[config.mk]
export PLATFORM = asap7
export DESIGN_NAME = mac_seq_ctrl
export DESIGN_NICKNAME = d
export VERILOG_FILES = /design/src/rtl/mac_seq_ctrl.sv
export SDC_FILE = /design/constraint.sdc
export NUM_CORES = 1
export LEC_CHECK = 0
export ABC_AREA = 1
export BUFFER_PORTS_ARGS = -buffer_cell BUFx2_ASAP7_75t_R
export CELL_PAD_IN_SITES_DETAIL_PLACEMENT = 0
export CELL_PAD_IN_SITES_GLOBAL_PLACEMENT = 1
export CORE_MARGIN = 1.2
export CORE_UTILIZATION = 42
export CORNER = WC
export DETAILED_ROUTE_END_ITERATION = 7
export PLACE_DENSITY_LB_ADDON = 0.1
export SYNTH_ARGS = -nofsm -noshare
export SYNTH_HDL_FRONTEND = slang
export SYNTH_SLANG_ARGS = --single-unit
[constraint.sdc]
# times in ps, capacitances in fF
create_clock -name i_clk -period 419 [get_ports i_clk]
set_input_delay 41.9 -clock i_clk [delete_from_list [all_inputs] [get_ports i_clk]]
set_output_delay 41.9 -clock i_clk [all_outputs]
set_load 5 [all_outputs]
[src/rtl/mac_seq_ctrl.sv]
// mac_seq_ctrl: owner of the MAC schedule. A start request clears the
// accumulator, walks N_TAPS operand addresses, lines the MAC enables up with
// the operand memory read latency and holds done until acknowledged.
//
// Handshakes: i_start is a request level sampled only in IDLE (no queuing);
// o_done is a level held high until i_ack is sampled in DONE, after which the
// block returns to IDLE for at least one cycle. i_abort beats i_ack.
module mac_seq_ctrl #(
  parameter int N_TAPS = 8,
  parameter int ADDR_W = 3,
  parameter int RD_LAT = 1
) (
  input  logic              i_clk,
  input  logic              i_rst_n,
  input  logic              i_start,
  input  logic              i_abort,
  input  logic              i_ack,
  output logic              o_busy,
  output logic              o_rst_mac,
  output logic              o_addr_vld,
  output logic [ADDR_W-1:0] o_addr,
  output logic              o_mac_en,
  output logic              o_last,
  output logic              o_done
);

  typedef enum logic [2:0] {
    S_IDLE  = 3'd0,
    S_CLEAR = 3'd1,
    S_RUN   = 3'd2,
    S_DRAIN = 3'd3,
    S_DONE  = 3'd4
  } state_t;

  // Terminal compare value; the counter never has to wrap within a job.
  localparam logic [ADDR_W-1:0] LAST_ADDR = ADDR_W'(N_TAPS - 1);

  state_t state;
  state_t state_next;

  logic abort_take;

  // Next values of the registered outputs.
  logic              busy_n;
  logic              rst_mac_n;
  logic              addr_vld_n;
  logic [ADDR_W-1:0] addr_n;
  logic              addr_last_n;
  logic              done_n;

  // Registered outputs (before latency alignment).
  logic              busy_q;
  logic              rst_mac_q;
  logic              addr_vld_q;
  logic [ADDR_W-1:0] addr_q;
  logic              addr_last_q;
  logic              done_q;

  // Latency-aligned enable and last marker.
  logic mac_en_w;
  logic last_w;

  // Abort only acts outside IDLE.
  assign abort_take = (state != S_IDLE) && i_abort;

  // State register.
  always_ff @(posedge i_clk or negedge i_rst_n) begin
    if (!i_rst_n) begin
      state <= S_IDLE;
    end else begin
      state <= state_next;
    end
  end

  // Next-state logic; abort overrides every other transition.
  always_comb begin
    state_next = state;
    case (state)
      S_IDLE:  if (i_start) state_next = S_CLEAR;
      S_CLEAR: state_next = S_RUN;
      S_RUN: begin
        if (addr_q == LAST_ADDR) begin
          state_next = (RD_LAT > 0) ? S_DRAIN : S_DONE;
        end
      end
      S_DRAIN: if (last_w) state_next = S_DONE;
      S_DONE:  if (i_ack) state_next = S_IDLE;
      default: state_next = S_IDLE;
    endcase
    if (abort_take) state_next = S_IDLE;
  end

  // Output decode from the upcoming state so every output leaves a flop.
  always_comb begin
    busy_n     = (state_next != S_IDLE);
    rst_mac_n  = (state_next == S_CLEAR) || abort_take;
    addr_vld_n = (state_next == S_RUN);
    addr_n     = '0;
    if ((state == S_RUN) && (state_next == S_RUN)) begin
      addr_n = addr_q + ADDR_W'(1);
    end
    addr_last_n = addr_vld_n && (addr_n == LAST_ADDR);
    done_n      = (state_next == S_DONE);
  end

  // Output registers.
  always_ff @(posedge i_clk or negedge i_rst_n) begin
    if (!i_rst_n) begin
      busy_q      <= 1'b0;
      rst_mac_q   <= 1'b0;
      addr_vld_q  <= 1'b0;
      addr_q      <= '0;
      addr_last_q <= 1'b0;
      done_q      <= 1'b0;
    end else begin
      busy_q      <= busy_n;
      rst_mac_q   <= rst_mac_n;
      addr_vld_q  <= addr_vld_n;
      addr_q      <= addr_n;
      addr_last_q <= addr_last_n;
      done_q      <= done_n;
    end
  end

  generate
    if (RD_LAT == 0) begin : g_no_lat
      // Memory data is valid in the same cycle as the request.
      assign mac_en_w = addr_vld_q;
      assign last_w   = addr_last_q;
    end else begin : g_lat
      logic [RD_LAT-1:0] vld_sr;
      logic [RD_LAT-1:0] last_sr;

      // Delay line for enable and last; flushed on abort so nothing in
      // flight can reach the accumulator afterwards.
      always_ff @(posedge i_clk or negedge i_rst_n) begin
        if (!i_rst_n) begin
          vld_sr  <= '0;
          last_sr <= '0;
        end else if (abort_take) begin
          vld_sr  <= '0;
          last_sr <= '0;
        end else begin
          vld_sr[0]  <= addr_vld_q;
          last_sr[0] <= addr_last_q;
          for (int i = 1; i < RD_LAT; i++) begin
            vld_sr[i]  <= vld_sr[i-1];
            last_sr[i] <= last_sr[i-1];
          end
        end
      end

      assign mac_en_w = vld_sr[RD_LAT-1];
      assign last_w   = last_sr[RD_LAT-1];
    end
  endgenerate

  assign o_busy     = busy_q;
  assign o_rst_mac  = rst_mac_q;
  assign o_addr_vld = addr_vld_q;
  assign o_addr     = addr_q;
  assign o_mac_en   = mac_en_w;
  assign o_last     = last_w;
  assign o_done     = done_q;

endmodule

==> out/results.ini, run 1 <==
[status]
status=complete, no violations

[placed_design]
place_hpwl_um=106
io_buffers=13
gp_congestion=0.463

[power]
seq_power_share=0.353
peakVddDrop_mv=2.22
switchingPower_mw=0.0329
sw_frac_of_total=0.399
p_leak_nw=109
power_frac_comb=0.397
pwr-share-clk=0.250
power.density_nw_per_um2=7100
total_power_mw=0.0823
internal_power_mw=0.0494

[clocking]
cts_made_buffers=3
cts.sinks=12
cts_buffer_depth=2
h-tree-depth=1
cts_root_buf=BUFx2
path_clk_slew_ps=35
cts_tree=done
clock_latency_ps=60

[global_route]
grt_pass1_wl_um=227
track_usage=0.0375
grt_max_degree=13
grt_overflow=0
grt_pass1_vias=505

[yosys]
synth_seq_cells=12
synth.area.top_cells=DFFASRHQNx1 (52%), INVx1 (5.5%), AND2x2 (5.0%)
avgSynthCellArea_sq_um=0.154
synth_top_area_cell=DFFASRHQNx1
synth.top_cell.area_share=0.518
netlist_area_sq_um=8.78
synth.distinct_cells=20
synth-seq-area-share=0.518
syn_inst=57
yosys_warnings=1

[worst_setup_path]
cp.arrival_ps=384
timing_worst_setup_path_type=register to register
critPathSlowestCell=DFFASRHQNx1
crit_buf_inv=1
critPathCaptureType=register
cp-start-kind=register
r2r_start=o_done$_DFF_PN0_
critPathMaxStageDelay_ps=127
cp_top_family=flip-flops
path_cells=INVx5 > NOR2x2 > NAND2x2 > NOR2x1 > OAI21x1 > NAND3x2 > NOR3x1
required_ps=450
crit_start=o_done$_DFF_PN0_
cp_max_fo=4

[layout]
mostFrequentLayoutCells=BUFx2 (17), DFFASRHQNx1 (12), TIEHIx1 (12), INVx1 (11)
final_common_cell=BUFx2
antenna_cells=0
layout-drive-gt1-share=0.384
syn2layout_area_growth_pct=32.2
nets=92
largest_reg_flops=3

[sta]
finalHoldViolations=0
period_minus_slack_ps=354
max-slew-margin-rel=0.718
fin_skew_ps=4.69
fmax_mhz=2830
worstMarginPinSlew_ps=90.2
setup_viol=0
finalSetupTns_ps=0
slew_viol_final=0
min_period_over_period=0.844
rsz0062_at_grt=false

[detailed_routing]
drt-initial-drc-count=14
drtAntennaViolNets=0
vias_per_cell=4.69
drc=0
wl_um=128
firstDrtPassIters=4
vias=554
wire_per_inst_um=1.08

[floorplanning]
dieArea_sq_um=48.6
pin_count=14
start_util=0.453
chipHeight_um=6.97
die_w_um=6.97
core_sq_um=19.4
placementRows=16

[min_path]
min_path_type=input port to asynchronous set/reset pin

[job]
cap_violations=0

cell type report:
class / count / area, sq um
Tie cell: 12 / 0.525
Timing Repair Buffer: 14 / 1.02
Inverter: 16 / 0.846
Tap cell: 32 / 0.933
Multi-Input combinational cell: 28 / 3.34
Sequential cell: 12 / 4.55
Clock buffer: 4 / 0.394
Fill cell: 109 / 7.76
power by group through the flow:
| stage | Clock, mW | Combinational [mW] | Sequential [mW] |
|---|---|---|---|
| floorplan | 0 | 0.0264 | 0.0293 |
| global placement | 0 | 0.0329 | 0.0296 |
| detailed placement | 0 | 0.0329 | 0.0296 |
| CTS | 0.0210 | 0.0331 | 0.0291 |
| global route | 0.0220 | 0.0346 | 0.0294 |
| finish | 0.0206 | 0.0327 | 0.0290 |
layer usage:
layer | wire (um) | vias to the layer above | global-route usage
M5 | 9 | 0 | 0.0253
M7 | 0 | - | 0
M2 | 47 | 300 | 0.0780
M1 | - | 210 | -
M6 | 0 | 0 | 0
M4 | 9 | 13 | 0.0153
M3 | 62 | 31 | 0.0669
cells in the mapped netlist:
| cell | n |
|---|---|
| DFFASRHQNx1 | 12 |
| INVx1 | 11 |
| AND2x2 | 5 |
| NOR2x1 | 5 |
| NAND2x1 | 4 |
| OAI21x1 | 3 |
| INVx2 | 2 |
| INVx3 | 2 |
| NOR3x1 | 2 |
| AND4x1 | 1 |
| AOI21x1 | 1 |
| INVx5 | 1 |
| NAND2x2 | 1 |
| NAND3x1 | 1 |
| NAND3x2 | 1 |
| NOR2x2 | 1 |
| NOR3x2 | 1 |
| OA21x2 | 1 |
| OR3x1 | 1 |
| TIEHIx1 | 1 |
path summary, 6_finish.rpt:
kind,end,slack [ps],cells after the start
worst max-delay path,o_addr[1]$_DFF_PN0_,65,7
worst min register to register,o_last$_DFF_PN0_,95,2
worst min-delay path,o_last$_DFF_PN0_,1,2
min in group i_clk,state[1]$_DFF_PN0_,13,2
max in group asynchronous,o_done$_DFF_PN0_,390,2
worst max register to register,o_addr[1]$_DFF_PN0_,65,7
worst reg2reg max path: stages, from the launching register on:
cell	delay, ps
DFFASRHQNx1	127
INVx5	28
NOR2x2	23
NAND2x2	24
NOR2x1	20
OAI21x1	45
NAND3x2	37
NOR3x1	22
kinds of logic after synthesis:
group                  synth area share
AND/OR/NAND/NOR                   0.316
flip-flops                        0.518
AO/OA/AOI/OAI                    0.0648
buffers and inverters            0.0963
other                           0.00498
timing repair:
item / CTS / global route
setup buffers: 0 / 0
hold buffers: 1 / 0
hold endpoints to repair: 12 / 0
resized for setup: 0 / 0
metrics by stage:
step | util | cells | instance area [sq um] | hold slack [ps] | setup slack, ps
final | 0.599 | 118 | 11.6 | 1.50 | 65.2
after CTS | 0.599 | 118 | 11.6 | 1.25 | 65.6
after global routing | 0.599 | 118 | 11.6 | 0.541 | 47.9
after detailed placement | 0.575 | 113 | 11.1 | 54.1 | 68.1
after global placement | 0.575 | 113 | 11.1 | 53.7 | 70.7
after floorplan | - | 68 | 9.26 | 13.7 | 67.3
Power figures use the tool's default switching activity.
==> run 2: changes to the inputs <==
Settings changed: ABC_AREA 1 to 0, CORE_UTILIZATION 42 to 37.
Clock period 419 ps to 320 ps, I/O delays scaled along.
==> out/results.ini, run 2 <==
[job]
cap_violations=0  ; unchanged

[layout]
antenna_cells=0  ; unchanged
mostFrequentLayoutCells=BUFx2 (25), DFFASRHQNx1 (12), TIEHIx1 (12), INVx1 (11), AND3x1 (4)
nets=96  ; +4.3%
final_common_cell=BUFx2
largest_reg_flops=3  ; unchanged
syn2layout_area_growth_pct=38.8
layout-drive-gt1-share=0.427  ; +0.0432

[detailed_routing]
wl_um=138  ; +7.8%
vias_per_cell=4.90  ; +4.4%
vias=593  ; +7.0%
wire_per_inst_um=1.14  ; +5.1%
drt-initial-drc-count=1  ; -13
firstDrtPassIters=2  ; -2
drc=0  ; unchanged
drtAntennaViolNets=0  ; unchanged

[yosys]
ys.flop_type=DFFASRHQNx1
synth_most_common_cell=DFFASRHQNx1
netlist_area_sq_um=8.12  ; -7.5%
synth_common_cells=DFFASRHQNx1 (12), INVx1 (11), AND3x1 (4)
syn_inst=54  ; -5.3%
avgSynthCellArea_sq_um=0.150  ; -2.3%
synth_top_area_cell=DFFASRHQNx1
synth-seq-area-share=0.560  ; +0.0419
synth.distinct_cells=21  ; +5.0%
synth.top_cell.area_share=0.560  ; +0.0419
synthArstFlopShare=1.00  ; unchanged
yosys_warnings=1  ; unchanged
synth_seq_cells=12  ; unchanged
synth.area.top_cells=DFFASRHQNx1 (56%), INVx1 (5.9%), AND3x1 (4.3%)

[global_route]
grt_pass1_wl_um=238  ; +4.8%
grt_max_degree=13  ; unchanged
track_usage=0.0385  ; +0.00102
grt_overflow=0  ; unchanged
grt_pass1_vias=544  ; +7.7%

[worst_setup_path]
timing_worst_setup_path_type=register to register
cp_max_fo=4  ; unchanged
cp.arrival_ps=344  ; -41 ps
required_ps=351  ; -99 ps
critPathCaptureType=register
critPathMaxStageDelay_ps=112  ; -14 ps
cp-start-kind=register
path_cells=INVx1 > AND5x1 > OA31x2 > OR3x2
critPathSlowestCell=DFFASRHQNx1

[floorplanning]
placementRows=16  ; unchanged
die_w_um=7.08  ; +1.6%
start_util=0.410  ; -0.0438
pin_count=14  ; unchanged
chipHeight_um=7.08  ; +1.6%
dieArea_sq_um=50.2  ; +3.3%
core_sq_um=19.8  ; +2.4%

[sta]
worstMarginPinSlew_ps=106  ; +16.1 ps
whs_ps=7.29  ; +5.79 ps
fin_skew_ps=3.97  ; -0.718 ps
slew_viol_final=0  ; unchanged
setup_viol=0  ; unchanged
fmax_mhz=3190  ; +13%
min_period_over_period=0.978  ; +0.134
period_minus_slack_ps=313  ; -40.7 ps
finalHoldViolations=0  ; unchanged
max-slew-margin-rel=0.668  ; -0.0503

[power]
total_power_mw=0.0983  ; +19%
peakVddDrop_mv=2.78  ; +25%
p_leak_nw=110  ; +0.54%
power.density_nw_per_um2=8730  ; +23%

[placed_design]
io_buffers=13  ; unchanged
place_hpwl_um=112  ; +5.6%
gp_congestion=0.454  ; -2.0%

[clocking]
path_clk_slew_ps=32  ; -3 ps
cts_made_buffers=3  ; unchanged
h-tree-depth=1  ; unchanged
cts_root_buf=BUFx2
cts_resized=0  ; unchanged
cts_buffer_depth=2  ; unchanged
cts_tree=done
clock_latency_ps=59  ; -2 ps
cts.sinks=12  ; unchanged

[status]
status=complete, no violations

[min_path]
min_path_type=input port to register

[run 2: cell count changes after synthesis, sizes merged, moves of 3 or more]
cell   change
NOR2       -3
INV        -3
NAND2      -4
OR3        +3
AND3       +4
NOR3       -3
[run 2: timing repair]
item,4_1_cts,5_1_grt
endpoints found under the setup margin,0,1
hold buffers,3,0
setup buffers,0,1
hold endpoints to repair,13,0
[run 2: cells by family after synthesis]
logic type      synth area share
simple gates               0.244
other cells              0.00539
flops                      0.560
buf+inv                   0.0916
xor+xnor                  0.0197
compound gates            0.0790
[run 2: layer usage]
metal,routed length (um),track usage
M6,0,0
M3,64,0.0659
M5,6,0.0188
M7,0,0
M2,58,0.0837
M4,9,0.0225
[run 2: final timing paths]
path | from | endpoint | slack, ps | cells past startpoint
max | state[1]$_DFF_PN0_ | o_busy$_DFF_PN0_ | 7 | 4
min | i_ack | o_done$_DFF_PN0_ | 7 | 3
max reg2reg | state[1]$_DFF_PN0_ | o_busy$_DFF_PN0_ | 7 | 4
min reg2reg | addr_last_q$_DFF_PN0_ | o_last$_DFF_PN0_ | 75 | 1
max in group asynchronous | i_rst_n | state[1]$_DFF_PN0_ | 275 | 3
min in group asynchronous | i_rst_n | o_last$_DFF_PN0_ | 18 | 3
[run 2: critical path, delay by kind of cell, from the launching register on]
family          cells  cell delay (ps)
simple gates        2               91
flops               1              112
compound gates      1               49
buf+inv             1               34
[run 2: layout make-up]
class                      instances  area [sq um]
fill                             127          8.56
sequential                        12          4.55
inverter                          13         0.656
multi-input combinational         27          2.78
timing repair buffer              22          1.60
tap                               32         0.933
tie                               12         0.525
clock buffer                       3         0.219
[run 2: where the power goes]
part | internal [mW] | switching, mW
Combinational | 0.0185 | 0.0234
Clock | 0.00752 | 0.0103
Sequential | 0.0342 | 0.00444
[run 2: metrics by stage]
step	TNS, ps	utilization	cells	worst slack (ps)	cell area [sq um]
2_1_floorplan	0	-	65	4.33	8.60
3_3_place_gp	0	0.543	114	6.57	10.8
3_5_place_dp	0	0.543	114	7.51	10.8
4_1_cts	0	0.565	120	1.55	11.2
5_1_grt	-0.950	0.568	121	-0.950	11.3
6_report	0	0.568	121	6.93	11.3
